===== src/rtl/wb_arb_pkg.sv =====
// wb_arb_pkg: shared types and widths for the two-master Wishbone arbiter.
//   arb_state_t : arbiter FSM state (IDLE / BUSY / DRAIN)
//   OUTST_W     : width of the outstanding-transfer counter
//   STALE_W     : width of the saturating stale-response counter (watchdog build)
package wb_arb_pkg;

    typedef enum logic [1:0] {
        ST_IDLE  = 2'd0,
        ST_BUSY  = 2'd1,
        ST_DRAIN = 2'd2
    } arb_state_t;

    localparam int OUTST_W = 2;
    localparam int STALE_W = 2;

endpackage


===== src/rtl/wb_rr_arb2_if.sv =====
// wb_rr_arb2_if: one pipelined Wishbone link (request + response side).
//   master modport : drives cyc/stb/we/adr/sel/dat_w, receives dat_r/ack/err/rty/stall
//   slave modport  : the mirror image
// adr carries the word address, i.e. byte-address bits [ADDR_W-1:2].
interface wb_rr_arb2_if #(
    parameter int ADDR_W = 3,
    parameter int DATA_W = 32
);
    logic                  cyc;
    logic                  stb;
    logic                  we;
    logic [ADDR_W-3:0]     adr;
    logic [DATA_W/8-1:0]   sel;
    logic [DATA_W-1:0]     dat_w;
    logic [DATA_W-1:0]     dat_r;
    logic                  ack;
    logic                  err;
    logic                  rty;
    logic                  stall;

    modport master (
        output cyc, stb, we, adr, sel, dat_w,
        input  dat_r, ack, err, rty, stall
    );

    modport slave (
        input  cyc, stb, we, adr, sel, dat_w,
        output dat_r, ack, err, rty, stall
    );
endinterface


===== src/rtl/wb_arb_wdog.sv =====
// wb_arb_wdog: response watchdog and stale-response tracker.
// Built into wb_rr_arb2 only when WB_ARB_TIMEOUT_EN is defined.
//   clk_i, rst_n_i : clock, async active-low reset
//   i_busy         : arbiter is in BUSY
//   i_outst_nz     : at least one transfer is outstanding
//   i_resp         : slave ack/err/rty this cycle
//   o_timeout      : one-cycle pulse, oldest outstanding transfer abandoned
//   o_stale_nz     : a late response for an abandoned transfer is still due
module wb_arb_wdog
    import wb_arb_pkg::*;
#(
    parameter int TIMEOUT = 255
) (
    input  logic clk_i,
    input  logic rst_n_i,
    input  logic i_busy,
    input  logic i_outst_nz,
    input  logic i_resp,
    output logic o_timeout,
    output logic o_stale_nz
);
    localparam int WD_W = (TIMEOUT > 255) ? $clog2(TIMEOUT + 1) : 8;

    logic [WD_W-1:0]    r_cnt;
    logic [STALE_W-1:0] r_stale;
    logic               w_arm;

    // Counts only while something is owed and the slave stays silent.
    assign w_arm      = i_busy & i_outst_nz & ~i_resp;
    assign o_timeout  = w_arm & (r_cnt == WD_W'(TIMEOUT - 1));
    assign o_stale_nz = |r_stale;

    always_ff @(posedge clk_i or negedge rst_n_i) begin
        if (!rst_n_i) begin
            r_cnt   <= '0;
            r_stale <= '0;
        end else begin
            if (!w_arm || o_timeout) r_cnt <= '0;
            else                     r_cnt <= r_cnt + 1'b1;

            // A timeout implies no response this cycle, so inc/dec never collide.
            if (o_timeout) begin
                if (r_stale != '1) r_stale <= r_stale + 1'b1;
            end else if (i_resp && r_stale != '0) begin
                r_stale <= r_stale - 1'b1;
            end
        end
    end
endmodule


===== src/rtl/wb_rr_arb2.sv =====
// wb_rr_arb2: two-master round-robin arbiter in front of one pipelined
// Wishbone slave. Ownership lasts for a whole cyc; the non-owner is stalled
// and sees no responses. Responses still owed after the owner releases are
// drained and discarded so they never reach the next owner.
//   clk_i, rst_n_i : clock, async active-low reset
//   m0, m1         : master-facing links (slave modport)
//   s              : slave-facing link (master modport)
// Optional feature macro: WB_ARB_TIMEOUT_EN adds the response watchdog
// (wb_arb_wdog); without it mN.err only forwards s.err.
module wb_rr_arb2
    import wb_arb_pkg::*;
#(
    parameter int ADDR_W  = 3,
    parameter int DATA_W  = 32,
    parameter int TIMEOUT = 255
) (
    input  logic          clk_i,
    input  logic          rst_n_i,
    wb_rr_arb2_if.slave   m0,
    wb_rr_arb2_if.slave   m1,
    wb_rr_arb2_if.master  s
);
    arb_state_t         r_state;
    logic               r_owner;
    logic               r_last;
    logic [OUTST_W-1:0] r_outst;
    logic [OUTST_W-1:0] w_outst_nxt;

    logic w_req0, w_req1, w_win, w_busy, w_own_cyc;
    logic w_resp, w_inc, w_dec, w_to, w_stale_nz;

    assign w_req0    = m0.cyc & m0.stb;
    assign w_req1    = m1.cyc & m1.stb;
    // On a tie the master that did not win last time gets the bus.
    assign w_win     = (w_req0 & w_req1) ? ~r_last : w_req1;
    assign w_busy    = (r_state == ST_BUSY);
    assign w_own_cyc = r_owner ? m1.cyc : m0.cyc;
    assign w_resp    = s.ack | s.err | s.rty;

`ifdef WB_ARB_TIMEOUT_EN
    wb_arb_wdog #(.TIMEOUT(TIMEOUT)) u_wdog (
        .clk_i      (clk_i),
        .rst_n_i    (rst_n_i),
        .i_busy     (w_busy),
        .i_outst_nz (r_outst != '0),
        .i_resp     (w_resp),
        .o_timeout  (w_to),
        .o_stale_nz (w_stale_nz)
    );
`else
    logic w_unused_to;
    assign w_unused_to = |TIMEOUT;   // TIMEOUT only matters with the watchdog
    assign w_to        = 1'b0;
    assign w_stale_nz  = 1'b0;
`endif

    // Slave side: the owner's request passes straight through in BUSY only.
    always_comb begin
        s.cyc   = 1'b0;
        s.stb   = 1'b0;
        s.we    = 1'b0;
        s.adr   = '0;
        s.sel   = '0;
        s.dat_w = '0;
        if (w_busy) begin
            if (r_owner) begin
                s.cyc   = m1.cyc;
                s.stb   = m1.cyc & m1.stb;
                s.we    = m1.we;
                s.adr   = m1.adr;
                s.sel   = m1.sel;
                s.dat_w = m1.dat_w;
            end else begin
                s.cyc   = m0.cyc;
                s.stb   = m0.cyc & m0.stb;
                s.we    = m0.we;
                s.adr   = m0.adr;
                s.sel   = m0.sel;
                s.dat_w = m0.dat_w;
            end
        end
    end

    // Responses belonging to an abandoned (timed-out) transfer are swallowed.
    logic              w_ack_f, w_err_f, w_rty_f;
    logic [DATA_W-1:0] w_dat_f;
    assign w_ack_f = s.ack & ~w_stale_nz;
    assign w_err_f = (s.err & ~w_stale_nz) | w_to;
    assign w_rty_f = s.rty & ~w_stale_nz;
    assign w_dat_f = w_stale_nz ? '0 : s.dat_r;

    always_comb begin
        m0.stall = w_req0;
        m0.ack   = 1'b0;
        m0.err   = 1'b0;
        m0.rty   = 1'b0;
        m0.dat_r = '0;
        if (w_busy && !r_owner) begin
            m0.stall = s.stall;
            m0.ack   = w_ack_f;
            m0.err   = w_err_f;
            m0.rty   = w_rty_f;
            m0.dat_r = w_dat_f;
        end
    end

    always_comb begin
        m1.stall = w_req1;
        m1.ack   = 1'b0;
        m1.err   = 1'b0;
        m1.rty   = 1'b0;
        m1.dat_r = '0;
        if (w_busy && r_owner) begin
            m1.stall = s.stall;
            m1.ack   = w_ack_f;
            m1.err   = w_err_f;
            m1.rty   = w_rty_f;
            m1.dat_r = w_dat_f;
        end
    end

    // Outstanding transfers: accepted strobes minus responses (or timeouts).
    // Late responses to abandoned transfers were already subtracted at timeout.
    assign w_inc = s.stb & ~s.stall;
    assign w_dec = (w_resp & ~w_stale_nz & (r_outst != '0)) | w_to;

    always_comb begin
        w_outst_nxt = r_outst;
        if (w_inc && !w_dec) begin
            if (r_outst != '1) w_outst_nxt = r_outst + 1'b1;
        end else if (!w_inc && w_dec) begin
            w_outst_nxt = r_outst - 1'b1;
        end
    end

    always_ff @(posedge clk_i or negedge rst_n_i) begin
        if (!rst_n_i) begin
            r_state <= ST_IDLE;
            r_owner <= 1'b0;
            r_last  <= 1'b1;    // m0 wins the first tie
            r_outst <= '0;
        end else begin
            r_outst <= w_outst_nxt;
            case (r_state)
                ST_IDLE: begin
                    if (w_req0 || w_req1) begin
                        r_owner <= w_win;
                        r_last  <= w_win;
                        r_state <= ST_BUSY;
                    end
                end
                ST_BUSY: begin
                    // Use the post-update count so a final ack in the release
                    // cycle goes straight back to IDLE.
                    if (!w_own_cyc)
                        r_state <= (w_outst_nxt == '0) ? ST_IDLE : ST_DRAIN;
                end
                ST_DRAIN: begin
                    if (w_outst_nxt == '0) r_state <= ST_IDLE;
                end
                default: r_state <= ST_IDLE;
            endcase
        end
    end

    a_outst_no_wrap: assert property (@(posedge clk_i) disable iff (!rst_n_i)
        !(w_inc && !w_dec && r_outst == '1));

endmodule


===== src/flat_wrapper.sv =====
// flat-port wrapper written by rule: the top's interface ports become plain ports
module wb_rr_arb2_flat import wb_arb_pkg::*;
#(
    parameter int ADDR_W  = 3,
    parameter int DATA_W  = 32,
    parameter int TIMEOUT = 255
)
  (clk_i, rst_n_i, m0_cyc, m0_stb, m0_we, m0_adr, m0_sel, m0_dat_w, m0_dat_r, m0_ack, m0_err, m0_rty, m0_stall, m1_cyc, m1_stb, m1_we, m1_adr, m1_sel, m1_dat_w, m1_dat_r, m1_ack, m1_err, m1_rty, m1_stall, s_cyc, s_stb, s_we, s_adr, s_sel, s_dat_w, s_dat_r, s_ack, s_err, s_rty, s_stall);
  wb_rr_arb2_if #(.ADDR_W(ADDR_W), .DATA_W(DATA_W)) m0_i ();
  wb_rr_arb2_if #(.ADDR_W(ADDR_W), .DATA_W(DATA_W)) m1_i ();
  wb_rr_arb2_if #(.ADDR_W(ADDR_W), .DATA_W(DATA_W)) s_i ();
  input  logic clk_i;
  input  logic rst_n_i;
  input wire logic [$bits(m0_i.cyc)-1:0] m0_cyc;
  input wire logic [$bits(m0_i.stb)-1:0] m0_stb;
  input wire logic [$bits(m0_i.we)-1:0] m0_we;
  input wire logic [$bits(m0_i.adr)-1:0] m0_adr;
  input wire logic [$bits(m0_i.sel)-1:0] m0_sel;
  input wire logic [$bits(m0_i.dat_w)-1:0] m0_dat_w;
  output wire logic [$bits(m0_i.dat_r)-1:0] m0_dat_r;
  output wire logic [$bits(m0_i.ack)-1:0] m0_ack;
  output wire logic [$bits(m0_i.err)-1:0] m0_err;
  output wire logic [$bits(m0_i.rty)-1:0] m0_rty;
  output wire logic [$bits(m0_i.stall)-1:0] m0_stall;
  input wire logic [$bits(m1_i.cyc)-1:0] m1_cyc;
  input wire logic [$bits(m1_i.stb)-1:0] m1_stb;
  input wire logic [$bits(m1_i.we)-1:0] m1_we;
  input wire logic [$bits(m1_i.adr)-1:0] m1_adr;
  input wire logic [$bits(m1_i.sel)-1:0] m1_sel;
  input wire logic [$bits(m1_i.dat_w)-1:0] m1_dat_w;
  output wire logic [$bits(m1_i.dat_r)-1:0] m1_dat_r;
  output wire logic [$bits(m1_i.ack)-1:0] m1_ack;
  output wire logic [$bits(m1_i.err)-1:0] m1_err;
  output wire logic [$bits(m1_i.rty)-1:0] m1_rty;
  output wire logic [$bits(m1_i.stall)-1:0] m1_stall;
  output wire logic [$bits(s_i.cyc)-1:0] s_cyc;
  output wire logic [$bits(s_i.stb)-1:0] s_stb;
  output wire logic [$bits(s_i.we)-1:0] s_we;
  output wire logic [$bits(s_i.adr)-1:0] s_adr;
  output wire logic [$bits(s_i.sel)-1:0] s_sel;
  output wire logic [$bits(s_i.dat_w)-1:0] s_dat_w;
  input wire logic [$bits(s_i.dat_r)-1:0] s_dat_r;
  input wire logic [$bits(s_i.ack)-1:0] s_ack;
  input wire logic [$bits(s_i.err)-1:0] s_err;
  input wire logic [$bits(s_i.rty)-1:0] s_rty;
  input wire logic [$bits(s_i.stall)-1:0] s_stall;
  assign m0_i.cyc = m0_cyc;
  assign m0_i.stb = m0_stb;
  assign m0_i.we = m0_we;
  assign m0_i.adr = m0_adr;
  assign m0_i.sel = m0_sel;
  assign m0_i.dat_w = m0_dat_w;
  assign m0_dat_r = m0_i.dat_r;
  assign m0_ack = m0_i.ack;
  assign m0_err = m0_i.err;
  assign m0_rty = m0_i.rty;
  assign m0_stall = m0_i.stall;
  assign m1_i.cyc = m1_cyc;
  assign m1_i.stb = m1_stb;
  assign m1_i.we = m1_we;
  assign m1_i.adr = m1_adr;
  assign m1_i.sel = m1_sel;
  assign m1_i.dat_w = m1_dat_w;
  assign m1_dat_r = m1_i.dat_r;
  assign m1_ack = m1_i.ack;
  assign m1_err = m1_i.err;
  assign m1_rty = m1_i.rty;
  assign m1_stall = m1_i.stall;
  assign s_cyc = s_i.cyc;
  assign s_stb = s_i.stb;
  assign s_we = s_i.we;
  assign s_adr = s_i.adr;
  assign s_sel = s_i.sel;
  assign s_dat_w = s_i.dat_w;
  assign s_i.dat_r = s_dat_r;
  assign s_i.ack = s_ack;
  assign s_i.err = s_err;
  assign s_i.rty = s_rty;
  assign s_i.stall = s_stall;
  wb_rr_arb2 #(.ADDR_W(ADDR_W), .DATA_W(DATA_W), .TIMEOUT(TIMEOUT)) u_core (.clk_i(clk_i), .rst_n_i(rst_n_i), .m0(m0_i), .m1(m1_i), .s(s_i));
endmodule

===== config.mk =====
export PLATFORM = ihp-sg13g2
export DESIGN_NAME = wb_rr_arb2_flat
export DESIGN_NICKNAME = d
export VERILOG_FILES = /design/src/rtl/wb_arb_pkg.sv /design/src/rtl/wb_rr_arb2_if.sv /design/src/rtl/wb_arb_wdog.sv /design/src/rtl/wb_rr_arb2.sv /design/src/flat_wrapper.sv
export SDC_FILE = /design/constraint.sdc
export NUM_CORES = 1
export LEC_CHECK = 0
export BUFFER_PORTS_ARGS = -buffer_cell sg13g2_buf_2
export CORE_UTILIZATION = 34
export CTS_CLUSTER_DIAMETER = 60
export CTS_CLUSTER_SIZE = 8
export DETAILED_ROUTE_END_ITERATION = 12
export PLACE_DENSITY = 0.86
export SYNTH_ARGS = -nofsm -noshare
export SYNTH_HDL_FRONTEND = slang
export SYNTH_SLANG_ARGS = --single-unit

===== constraint.sdc =====
create_clock -name clk_i -period 1.4 [get_ports clk_i]
set_clock_uncertainty 0.15 [all_clocks]
set_input_delay 0.07 -clock clk_i [delete_from_list [all_inputs] [get_ports clk_i]]
set_output_delay 0.07 -clock clk_i [all_outputs]
set_load 0.005 [all_outputs]

# Word level (Yosys, flattened, before mapping)
# Cells that the tools add are included.
[totals]
register_bits = 6
latchBits = 0
mem_bits_rw = 0
rom_bits = 0
input_bits = 118
output_inout_bits = 112
wordCells = 65
n_memories = 0
[op_classes]
add_sub_neg = 2
mul = 0
n_div = 0
n_lt_le_gt_ge = 0
eq_ne = 6
shifts = 0
n_mux = 31
bitwise_logic = 9
reduce_logical = 13
[op_table]
columns = ["operator", "n"]
rows = [
  ["$mux 32", 4],
  ["$mux 1", 17],
  ["$mux 2", 7],
  ["$mux 4", 2],
  ["$pmux 2 s3", 1],
  ["$and 1x1->1", 5],
  ["$logic_and 1x1->1", 4],
  ["$logic_not 2->1", 2],
  ["$ne 2x1->1 const B", 2],
  ["$ne 2x2->1 const B", 2],
  ["$logic_not 1->1", 3],
  ["$reduce_and 3->1", 1],
  ["$add 2x1->2 const B", 1],
  ["$eq 2x1->1 const B", 1],
  ["$eq 2x2->1 const B", 1],
  ["$not 1->1", 2],
  ["$or 1x1->1", 2],
  ["$reduce_and 2->1", 1],
  ["$reduce_bool 2->1", 1],
  ["$sub 2x1->2 const B", 1],
  ["$logic_or 1x1->1", 1],
]

# Depth between registers and ports, before layout
# Gate-level depths: netlist of run 1.
[logic_depth]
depth_word = 12
ltp_mapped = 6
depth_no_buf = 4

# Least setup slack after synthesis of run 1
# No wires, ideal clock.
[synth_path]
kind = "reg2reg"
from = "reg u_core.r_owner"
to = "reg u_core.r_outst[1]"
setup_ps = 120
arrival_ps = 743
required_time_ps = 1130
setup_slack_ps = 386
path_stages_with_launch = 6
path_buffers = 1
period_less_slack_ps = 1014
path_cell_list = "dfrbpq_1 -> buf_8 -> nand3b_1 -> a21o_1 -> or4_1 -> nand3b_1"
[synth_between]
elab_chain_cells = 7
elab_cells_between_ends = 8
classes_between = "mux: 4; bitwise: 1; reduce/logical: 3"
[synth_rtl]
columns = ["element", "line_no", "source"]
rows = [
  ["from (decl)", "wb_rr_arb2.sv:24", "logic r_owner;"],
  ["from (signal assigned)", "wb_rr_arb2.sv:147", "r_owner <= w_win;"],
  ["$mux 1 *", "wb_rr_arb2.sv:66", "if (r_owner) begin"],
  ["$mux 1 *", "wb_rr_arb2.sv:65", "if (w_busy) begin"],
  ["$and 1x1->1 *", "wb_rr_arb2.sv:124", "assign w_inc = s.stb & ~s.stall;"],
  ["$logic_not 1->1", "wb_rr_arb2.sv:131", "end else if (!w_inc && w_dec) begin"],
  ["$logic_and 1x1->1", "wb_rr_arb2.sv:131", ""],
  ["$mux 2", "wb_rr_arb2.sv:131", ""],
  ["$mux 2 *", "wb_rr_arb2.sv:129", "if (w_inc && !w_dec) begin"],
  ["net u_core.w_outst_nxt[1]", "wb_rr_arb2.sv:27", "logic [OUTST_W-1:0] w_outst_nxt;"],
  ["to (signal assigned)", "wb_rr_arb2.sv:143", "r_outst <= w_outst_nxt;"],
  ["to (decl)", "wb_rr_arb2.sv:26", "logic [OUTST_W-1:0] r_outst;"],
]
# Mark *: on every way through the listed nets, which the timed path passes. The rest lies on a longest branch.
# A chain may end at the register's enable or synchronous reset.

# Worst setup path after layout of run 1
[layout_path]
from = "reg u_core.r_state[1]"
to = "out s_dat_w[31]"
[layout_between]
elab_chain_cells = 2
[layout_rtl]
columns = ["element", "line_no", "source"]
rows = [
  ["from (decl)", "wb_rr_arb2.sv:23", "arb_state_t r_state;"],
  ["from (signal assigned)", "wb_rr_arb2.sv:156", "r_state <= (w_outst_nxt == '0) ? ST_IDLE : ST_DRAIN;"],
  ["$eq 2x1->1", "wb_rr_arb2.sv:36", "assign w_busy = (r_state == ST_BUSY);"],
  ["$mux 32", "wb_rr_arb2.sv:65", ""],
  ["to (decl)", "flat_wrapper.sv:41", "output wire logic [$bits(s_i.dat_w)-1:0] s_dat_w;"],
]
# Every way passes these cells.

==> summary.md, run 1 <==
| Metric | Value |
|---|---|
| Status | `complete, no violations` |
| WP data required | `1.18 ns` |
| Die Span X | `121 µm` |
| RSZ-0062 raised after global routing | `no` |
| Final Slew Violations | `0` |
| Drt total wl | `12.0 mm` |
| Sw frac | `44.5%` |
| Initial core utilization | `35.3%` |
| Worst EP arrival | `1.09 ns` |
| Synth cell types | `26` |
| H-tree lvl count | `1` |
| Final setup violation count | `0` |
| Top cell types by occurrence after synthesis | `nand2_1, and2_1, a21oi_1` |
| Core ar. | `7110 µm²` |
| Finished Core Util | `67.3%` |
| Yosys reg bits | `6` |
| Cell area after synthesis | `2510 µm²` |
| Antenna diodes | `0` |
| Most common cell in the netlist | `nand2_1` |
| IO Count | `230` |
| Sequential share of power | `12.0%` |
| DPL Wire Length | `10.9 mm` |
| Synth area leader | `and2_1` |
| Initial antenna violation count | `0` |
| Clk buf depth | `2` |
| Tapcells | `0` |
| Rows | `22` |
| Combinational share of power | `84.0%` |
| Via/cell ratio | `4.70` |
| CP Max Fanout | `8` |
| Final #Nets | `629` |
| GRT overflow | `0` |
| Setup Crit Path Kind | `reg -> out` |
| Clock sinks | `6` |
| Area Overhead vs Synth | `90.6%` |
| GR Util All Layers | `10.4%` |
| Footprint of the multi-input gates | `1990 µm²` |
| Worst Hold Path Cells | `4` |
| Setup_tns | `0 ns` |
| Wire length of the first global-routing pass | `16.8 mm` |
| Worst Reg-to-Reg Cells | `4` |
| Worst-Skew Late Latency | `0.16 ns` |
| Seq. cell area | `294 µm²` |
| Leakage | `185 nW` |
| Share of layout cells above drive strength 1 | `47.5%` |
| Top cell type's share of synthesized area | `25.3%` |
| Area contributors post-synth | `and2_1, nand2_1, a21oi_1` |
| Worst Hold Class | `in -> reg` |
| CTS root buf | `buf_4` |
| Post-synthesis cell count | `262` |
| CTS Buf Count | `3` |
| # DRC | `0` |
| Power Dens Cells | `605 nW/µm²` |
| YS warnings | `1` |
| Fin crit share | `93.2%` |
| Syn Nets | `380` |
| Post-synthesis sequential area ratio | `11.7%` |
| Initial drt markers | `87` |
| Worst Setup Start Kind | `flop` |
| Final-layout fill cell count | `389` |
| Max Clk Rate | `766 MHz` |
| CP Capture Type | `primary output` |
| Max cap viols | `0` |
| Pins over their fanout limit | `0` |
| Int Pwr | `0.00161 W` |
| VDD IR max | `4.99 mV` |
| Main synth FF type | `dfrbpq_1` |
| Slew headroom | `92.2%` |
| Hold Vio Cnt, Final | `0` |
| Remaining antenna violation count after routing | `0` |
| Clock power frac | `4.0%` |
| Routed wire per std cell | `23.5 µm` |
| Die area | `14,600 µm²` |
| I/O Buffers | `229` |
| Largest net degree at the start of global routing | `9` |
| GP Congestion | `0.646` |
| Vias in the first global route | `2,414` |
| Worst slew pin tran | `0.195 ns` |
| Syn Area/Cell | `9.58 µm²` |
| DR vias | `2,392` |
| Crit path time final | `1.31 ns` |
| Die Ht | `121 µm` |
| Clock transition at path regs | `0.03 ns` |
| Initial DRT Pass Iterations | `4` |
| Switch Pwr | `0.00129 W` |
| CTS tree | `done` |
area by class of cell:
cell class                 count  share of cell area (%)
clock buffer                   3                   0.910
inverter                       4                   0.455
sequential                     6                    6.15
multi-input combinational    229                    41.6
timing repair buffer         267                    50.9
metrics by stage:
step / total power (W) / hold WS (ns) / instances / area (µm²) / setup slack (ns)
2_1_floorplan: 0.00153 / 0.0170 / 262 / 2510 / 0.386
3_5_place_dp: 0.00278 / 0.129 / 503 / 4680 / 0.202
5_1_grt: 0.00316 / 0.0658 / 509 / 4780 / 0.00344
6_report: 0.00289 / 0.0489 / 509 / 4780 / 0.0945
4_1_cts: 0.00291 / 0.0407 / 509 / 4780 / 0.0303
3_3_place_gp: 0.00275 / 0.131 / 503 / 4680 / 0.229
worst paths after layout:
| path | start | to | slack, ns |
|---|---|---|---|
| setup / recovery | u_core.r_state[1]$_DFFE_PN0P_ | s_dat_w[31] | 0.09 |
| min in group asynchronous | rst_n_i | u_core.r_outst[1]$_DFF_PN0_ | 0.35 |
| max in group asynchronous | rst_n_i | u_core.r_owner$_DFFE_PN0P_ | 0.73 |
| hold reg to reg | u_core.r_last$_DFFE_PN1P_ | u_core.r_last$_DFFE_PN1P_ | 0.18 |
| setup reg to reg | u_core.r_owner$_DFFE_PN0P_ | u_core.r_outst[0]$_DFF_PN0_ | 0.30 |
| hold / removal | s_stall | u_core.r_outst[0]$_DFF_PN0_ | 0.05 |
placed cells by master, fill, tap and decap left out, drive strengths merged:
cell type,count
buf,267
nand2,83
and2,70
a21oi,41
nand3,7
dfrbpq,6
o21ai,5
nor2,5
inv,4
dlygate4sd3,3
nand3b,2
nor3,2
nor4,2
mux2,2
nor2b,2
nand2b,2
or3,1
a221oi,1
a21o,1
or4,1
and3,1
a22oi,1
metal layers:
layer | wire (µm) | GRT usage [%]
Metal4 | 189 | 0
Metal3 | 5970 | 18.0
Metal2 | 5800 | 24.3
Metal5 | 4 | 0
power groups by stage:
stage,Sequential [W],Clock (W),Combinational (W)
2_1_floorplan,0.000332,0,0.00119
3_3_place_gp,0.000349,0,0.00240
3_5_place_dp,0.000348,0,0.00243
4_1_cts,0.000347,0.000118,0.00245
5_1_grt,0.000354,0.000125,0.00268
6_report,0.000347,0.000115,0.00243
worst max-delay path, stage by stage (launching register included):
cell      delay (ns)
dfrbpq_1        0.17
nand2b_2        0.14
buf_2           0.13
buf_1           0.14
buf_1           0.16
a21oi_1         0.09
buf_2           0.09
repair_timing:
action,CTS,global route
endpoints found under the setup margin,0,23
resized for setup,0,1
hold buffers,3,0
hold endpoints to repair,7,0
setup buffers,0,0
sequential cells by signal (all words and copies together), names as in the netlist:
name,count
u_core.r_owner,1
u_core.r_last,1
u_core.r_outst,2
u_core.r_state,2
logic make-up (layout without fill, tap and decap cells):
group / count (synthesis) / count (layout) / share of synthesized area (%)
buf+inv: 27 / 274 / 9.26
compound gates: 49 / 49 / 18.4
flops: 6 / 6 / 11.7
mux: 2 / 2 / 1.45
simple gates: 178 / 178 / 59.2
(Power assumes the default switching activity.)
==> inputs of run 2 (changes only) <==
--- a/config.mk
+++ b/config.mk
@@ -6,6 +6,7 @@
 export NUM_CORES = 1
 export LEC_CHECK = 0
 export BUFFER_PORTS_ARGS = -buffer_cell sg13g2_buf_2
+export CORE_MARGIN = 18
 export CORE_UTILIZATION = 34
 export CTS_CLUSTER_DIAMETER = 60
 export CTS_CLUSTER_SIZE = 8
==> run 2 against run 1 <==
Total power increased by 5.3%. Final cell count increased by 1.8%. Sequential power about the same. Non-clock buffer count increased by 9. Combinational power increased by 6%. Critical endpoint is now s_we.
==> summary.md, run 2 (synthesis results as in run 1) <==
| Metric | Value |
|---|---|
| WL Metal4 | `286 µm (was 189 µm)` |
| Status | `complete, no violations (unchanged)` |
| Final #Nets | `638 (was 629)` |
| Largest regs | `u_core.r_outst (2), u_core.r_state (2) (unchanged)` |
| Rows | `22 (unchanged)` |
| Worst Hold Path Cells | `4 (unchanged)` |
| Wire length of the first global-routing pass | `17.7 mm (was 16.8 mm)` |
| Worst min-delay path startpoint | `s_stall (unchanged)` |
| Die Ht | `122 µm (was 121 µm)` |
| Worst slew pin tran | `0.160 ns (was 0.195 ns)` |
| RSZ-0062 raised after global routing | `no (unchanged)` |
| Area after DPL | `4730 µm² (was 4680 µm²)` |
| Worst Hold Class | `in -> reg (unchanged)` |
| Max cap viols | `0 (unchanged)` |
| DPL Wire Length | `11.4 mm (was 10.9 mm)` |
| Most frequent cells in the layout | `buf_2, nand2_1, and2_1, a21oi_1, buf_1 (unchanged)` |
| Hold endpoint | `u_core.r_outst[0]$_DFF_PN0_ (unchanged)` |
| Share of layout cells above drive strength 1 | `48.5% (was 47.5%)` |
| GR Util All Layers | `10.8% (was 10.4%)` |
| Core ar. | `7110 µm² (unchanged)` |
| Metal3 Use GR | `18.3% (was 18.0%)` |
| Largest net degree at the start of global routing | `9 (unchanged)` |
| Hold Vio Cnt, Final | `0 (unchanged)` |
| Antenna diodes | `0 (unchanged)` |
| Area Overhead vs Synth | `94.3% (was 90.6%)` |
| Final-layout fill cell count | `405 (was 389)` |
| Busiest grt layer | `Metal2 (unchanged)` |
| Commonest non-fill, non-tap cell in the layout | `buf_2 (unchanged)` |
| Initial antenna violation count | `0 (unchanged)` |
| I/O Buffers | `229 (unchanged)` |
| Tapcells | `0 (unchanged)` |
| Remaining antenna violation count after routing | `0 (unchanged)` |
| Initial drt markers | `93 (was 87)` |
| H-tree lvl count | `1 (unchanged)` |
| Final Slew Violations | `0 (unchanged)` |
| Crit path time final | `1.30 ns (was 1.31 ns)` |
| CP Max Fanout | `8 (unchanged)` |
| Worst-Skew Late Latency | `0.16 ns (about the same)` |
| Fin crit share | `92.8% (was 93.2%)` |
| Worst Reg-to-Reg Cells | `4 (unchanged)` |
| Clock sinks | `6 (unchanged)` |
| DR vias | `2,482 (was 2,392)` |
| CTS root buf | `buf_4 (unchanged)` |
| Max Clk Rate | `769 MHz (was 766 MHz)` |
| Metal2 GRT Util | `25.9% (was 24.3%)` |
| Finished Cell Area | `4880 µm² (was 4780 µm²)` |
| Worst r2r src | `u_core.r_owner$_DFFE_PN0P_ (unchanged)` |
| CTS Buf Count | `3 (unchanged)` |
| Global-route Metal4 utilization | `0.0643% (was 0%)` |
| Via/cell ratio | `4.79 (was 4.70)` |
| Die area | `14,900 µm² (was 14,600 µm²)` |
| Initial core utilization | `35.3% (unchanged)` |
| R2r endpoint | `u_core.r_outst[0]$_DFF_PN0_ (unchanged)` |
| Power Dens Cells | `625 nW/µm² (was 605 nW/µm²)` |
| Vias in the first global route | `2,513 (was 2,414)` |
| WP data required | `1.18 ns (about the same)` |
| Setup_tns | `0 ns (unchanged)` |
| Die Span X | `122 µm (was 121 µm)` |
| Final setup violation count | `0 (unchanged)` |
| DR WL Metal3 | `6.17 mm (was 5.97 mm)` |
| Worst Setup Start Kind | `flop (unchanged)` |
| Slew headroom | `93.6% (was 92.2%)` |
| # DRC | `0 (unchanged)` |
| Worst EP arrival | `1.08 ns (was 1.09 ns)` |
| R2r setup slk | `0.32 ns (was 0.30 ns)` |
| IO Count | `230 (unchanged)` |
| Routed wire per std cell | `24.4 µm (was 23.5 µm)` |
| Clock transition at path regs | `0.03 ns (about the same)` |
| CP Capture Type | `primary output (unchanged)` |
| Initial DRT Pass Iterations | `4 (unchanged)` |
| GP Congestion | `0.635 (was 0.646)` |
| GRT overflow | `0 (unchanged)` |
| Clk buf depth | `2 (unchanged)` |
| Pins over their fanout limit | `0 (unchanged)` |
| Setup Crit Path Kind | `reg -> out (unchanged)` |
| Metal2 Routed Length | `6.15 mm (was 5.80 mm)` |
| Leakage | `175 nW (was 185 nW)` |
| CTS tree | `done (unchanged)` |
| Drt total wl | `12.6 mm (was 12.0 mm)` |
| VDD IR max | `14.4 mV (was 4.99 mV)` |
-- run 2: cell count changes in the layout (fill, tap and decap cells not counted), sizes merged --
cell | previous run | this run
buf | 267 | 276
-- run 2: final cells by class --
type | count | area (µm²) | share of cell area (%)
flip-flops and latches | 6 | 294 | 6.03
repair buffers | 276 | 2530 | 51.8
clock buffers | 3 | 43.5 | 0.893
inverters | 4 | 23.6 | 0.484
multi-input cells | 229 | 1990 | 40.8
-- run 2: critical path, cell delays in order, from the launching register on --
cell and delay, ns:
dfrbpq_1 0.22, nand2b_2 0.15, buf_4 0.11, buf_2 0.08, buf_2 0.11, buf_4 0.09
a21oi_1 0.07, buf_2 0.10
-- run 2: how the worst max path moves through the flow --
stage / from / to / slack [ns]
5_1_grt: u_core.r_state[1]$_DFFE_PN0P_ / s_sel[3] / 0.008
3_3_place_gp: u_core.r_owner$_DFFE_PN0P_ / m1_stall / 0.27
3_5_place_dp: u_core.r_state[1]$_DFFE_PN0P_ / s_we / 0.17
6_report: u_core.r_state[1]$_DFFE_PN0P_ / s_we / 0.10
4_1_cts: u_core.r_state[1]$_DFFE_PN0P_ / m0_dat_r[9] / 0.04
2_1_floorplan: u_core.r_owner$_DFFE_PN0P_ / u_core.r_outst[1]$_DFF_PN0_ / 0.39
-- run 2: report_power, final --
group | internal, W | total, W | switching, W
logic | 0.00130 | 0.00258 | 0.00128
clock network | 0.0000781 | 0.000124 | 0.0000455
registers | 0.000310 | 0.000348 | 0.0000374
-- run 2: per-layer routing --
metal / up-vias / part of all wire, %
Metal1: 1357 / -
Metal2: 1058 / 49
Metal3: 64 / 49
Metal4: 3 / 2.3
Metal5: - / 0.095
-- run 2: per-stage QoR --
step | util, % | hold slack, ns | setup slack, ns | instances | total power (W)
finish | 68.6 | 0.0414 | 0.100 | 518 | 0.00305
floorplan | - | 0.0170 | 0.386 | 262 | 0.00153
detailed placement | 66.6 | 0.140 | 0.170 | 510 | 0.00284
global placement | 66.4 | 0.129 | 0.275 | 508 | 0.00278
CTS | 67.9 | 0.0344 | 0.0392 | 516 | 0.00298
global route | 68.6 | 0.0705 | 0.00778 | 518 | 0.00332
-- run 2: timing repair --
item                                    4_1_cts  5_1_grt
cloned                                        0        0
gates resized for setup                       1        7
endpoints found under the setup margin        2       52
hold buffers                                  3        0
setup buffers                                 0        2
endpoints found under the hold margin         7        0
==> inputs of run 3 (changes only) <==
==> constraint.sdc (replaced) <==
create_clock -name clk_i -period 1.2 [get_ports clk_i]
set_clock_uncertainty 0.15 [all_clocks]
set_input_delay 0.06 -clock clk_i [delete_from_list [all_inputs] [get_ports clk_i]]
set_output_delay 0.06 -clock clk_i [all_outputs]
set_load 0.005 [all_outputs]
==> run 3 against run 2 <==
Worst setup slack worse by 0.091 ns. Flip-flop and latch count unchanged. Clock-buffer cell count unchanged. Core utilization up 5.8 points. Non-clock buffer count up 10. Clock power up 12%. Die area unchanged. Total power up 38%. Critical path type unchanged. Wire length up 2.0%. Final cell count up 1.9%. First-iteration DRC count unchanged.
==> summary.md, run 3 (synthesis results as in run 1) <==
| Metric | Value |
|---|---|
| CP Capture Type | `primary output (unchanged)` |
| Share of layout cells above drive strength 1 | `52.7% (was 48.5%)` |
| Hold Vio Cnt, Final | `0 (unchanged)` |
| Largest regs | `u_core.r_outst (2), u_core.r_state (2) (unchanged)` |
| Clk buf depth | `2 (unchanged)` |
| Tapcells | `0 (unchanged)` |
| Die area | `14,900 µm² (unchanged)` |
| Core ar. | `7110 µm² (unchanged)` |
| Hold Slack | `0.00366 ns (was 0.0414 ns)` |
| Rows | `22 (unchanged)` |
| Clock sinks | `6 (unchanged)` |
| CTS Buf Count | `3 (unchanged)` |
| GR Util All Layers | `10.9% (was 10.8%)` |
| Max Clk Rate | `840 MHz` |
| Final setup violation count | `0 (unchanged)` |
| Antenna diodes | `0 (unchanged)` |
| Initial core utilization | `35.3% (unchanged)` |
| Crit path time final | `1.19 ns` |
| Commonest non-fill, non-tap cell in the layout | `buf_2 (unchanged)` |
| Worst Hold Path Cells | `3 (was 4)` |
| CP max stage delay | `0.18 ns (was 0.22 ns)` |
| RSZ-0062 raised after global routing | `yes (was no)` |
| Slowest cell on the critical path | `dfrbpq_2 (was dfrbpq_1)` |
| Worst-Skew Late Latency | `0.16 ns (about the same)` |
| Wire length of the first global-routing pass | `17.9 mm (was 17.7 mm)` |
| CP Max Fanout | `7 (was 8)` |
| Status | `complete, no violations (unchanged)` |
| H-tree lvl count | `1 (unchanged)` |
| I/O Buffers | `229 (unchanged)` |
| Power Dens Cells | `798 nW/µm² (was 625 nW/µm²)` |
| R2r setup slk | `0.08 ns (was 0.32 ns)` |
| Final #Nets | `648 (was 638)` |
| Pins over their fanout limit | `0 (unchanged)` |
| CP Cell Sequence | `nand2b_2, buf_1, nor2_2, buf_8, buf_2, and2_1, buf_2 (was nand2b_2, buf_4, buf_2, buf_2, buf_4, a21oi_1, buf_2)` |
| Initial antenna violation count | `0 (unchanged)` |
| GRT overflow | `0 (unchanged)` |
| Die Span X | `122 µm (unchanged)` |
| CTS tree | `done (unchanged)` |
| Via/cell ratio | `4.88 (was 4.79)` |
| Largest net degree at the start of global routing | `9 (unchanged)` |
| Remaining antenna violation count after routing | `0 (unchanged)` |
| Metal2 Routed Length | `6.15 mm (about the same)` |
| Max cap viols | `0 (unchanged)` |
| Vias in the first global route | `2,599 (was 2,513)` |
| Routed wire per std cell | `24.4 µm (about the same)` |
| Leakage | `166 nW (was 175 nW)` |
| CTS root buf | `buf_4 (unchanged)` |
| GP Congestion | `0.633 (was 0.635)` |
| R2r endpoint | `u_core.r_outst[0]$_DFF_PN0_ (unchanged)` |
| Most frequent cells in the layout | `buf_2, nand2_1, and2_1, a21oi_1, buf_1 (unchanged)` |
| Worst r2r src | `u_core.r_owner$_DFFE_PN0P_ (unchanged)` |
| DPL Wire Length | `11.3 mm (was 11.4 mm)` |
| Area Overhead vs Synth | `111% (was 94.3%)` |
| DR WL Metal3 | `6.17 mm (about the same)` |
| VDD IR max | `7.90 mV (was 14.4 mV)` |
| Worst slew pin tran | `0.151 ns (was 0.160 ns)` |
| Finished Core Util | `74.4% (was 68.6%)` |
| Die Ht | `122 µm (unchanged)` |
| Drt total wl | `12.9 mm (was 12.6 mm)` |
| Clock transition at path regs | `0.03 ns (about the same)` |
| Worst EP arrival | `0.98 ns (was 1.08 ns)` |
| Most numerous cell on the critical path | `buf_2 (unchanged)` |
| Worst Hold Class | `in -> reg (unchanged)` |
| WL Metal4 | `553 µm (was 286 µm)` |
| Worst min-delay path startpoint | `m1_cyc (was s_stall)` |
| Fin crit share | `99.2%` |
| Initial DRT Pass Iterations | `4 (unchanged)` |
| Setup_tns | `0 ns (unchanged)` |
| Worst Setup Start Kind | `flop (unchanged)` |
| Setup ws final | `0.00946 ns (was 0.100 ns)` |
| Slew headroom | `94.0% (was 93.6%)` |
| # DRC | `0 (unchanged)` |
| Worst Reg-to-Reg Cells | `5 (was 4)` |
| DR vias | `2,576 (was 2,482)` |
| Initial drt markers | `93 (unchanged)` |
| WP data required | `0.99 ns (was 1.18 ns)` |
| Hold endpoint | `u_core.r_owner$_DFFE_PN0P_ (was u_core.r_outst[0]$_DFF_PN0_)` |
| Setup Crit Path Kind | `reg -> out (unchanged)` |
| IO Count | `230 (unchanged)` |
| Final Slew Violations | `0 (unchanged)` |
| DP Worst Slack | `0.0378 ns (was 0.170 ns)` |
-- run 3: area by class of cell --
cell class	instances	area [µm²]
timing repair buffer	286	2890
multi-input combinational	229	2020
clock buffer	3	43.5
fill	366	1820
sequential	6	299
inverter	4	27.2
-- run 3: where the power goes --
group          internal, W  switching [W]
Sequential        0.000370      0.0000504
Clock            0.0000910      0.0000480
Combinational      0.00205        0.00161
Total              0.00251        0.00171
-- run 3: layer usage --
metal / GRT usage (%) / vias up / part of all wire, %
Metal3: 18.2 / 79 / 48
Metal2: 26.1 / 1123 / 48
Metal4: 0.418 / 0 / 4.3
Metal1: - / 1374 / -
Metal5: 0 / - / 0
-- run 3: how the worst max path moves through the flow --
stage                                        startpoint                          end  slack [ns]  cells after the start
after floorplan              u_core.r_owner$_DFFE_PN0P_  u_core.r_outst[1]$_DFF_PN0_        0.19                      5
after global placement    u_core.r_state[1]$_DFFE_PN0P_                 m0_dat_r[26]        0.09                      6
after detailed placement  u_core.r_state[0]$_DFFE_PN0P_                         s_we        0.04                      6
after CTS                 u_core.r_state[1]$_DFFE_PN0P_                        s_stb       -0.03                      8
after global routing      u_core.r_state[1]$_DFFE_PN0P_                        s_stb       -0.05                      8
final                     u_core.r_state[1]$_DFFE_PN0P_                 m0_dat_r[19]       0.009                      7
-- run 3: worst max-delay path, delay by kind of cell (launching register included) --
family,cells,cell delay [ns]
buffers and inverters,4,0.35
AND/OR/NAND/NOR,3,0.28
flip-flops,1,0.18
-- run 3: stage by stage --
step | total power, W | instances | instance area [µm²]
after floorplan | 0.00178 | 262 | 2510
after global placement | 0.00348 | 512 | 4880
after detailed placement | 0.00357 | 513 | 4880
after CTS | 0.00399 | 525 | 5130
after global routing | 0.00454 | 528 | 5290
final | 0.00422 | 528 | 5290
-- run 3: what timing repair did --
item | 4_1_cts | 5_1_grt
gates resized for setup | 20 | 21
setup endpoints to repair | 98 | 102
pin swaps | 6 | 21
hold buffers | 2 | 0
setup buffers | 7 | 3
hold endpoints to repair | 7 | 0
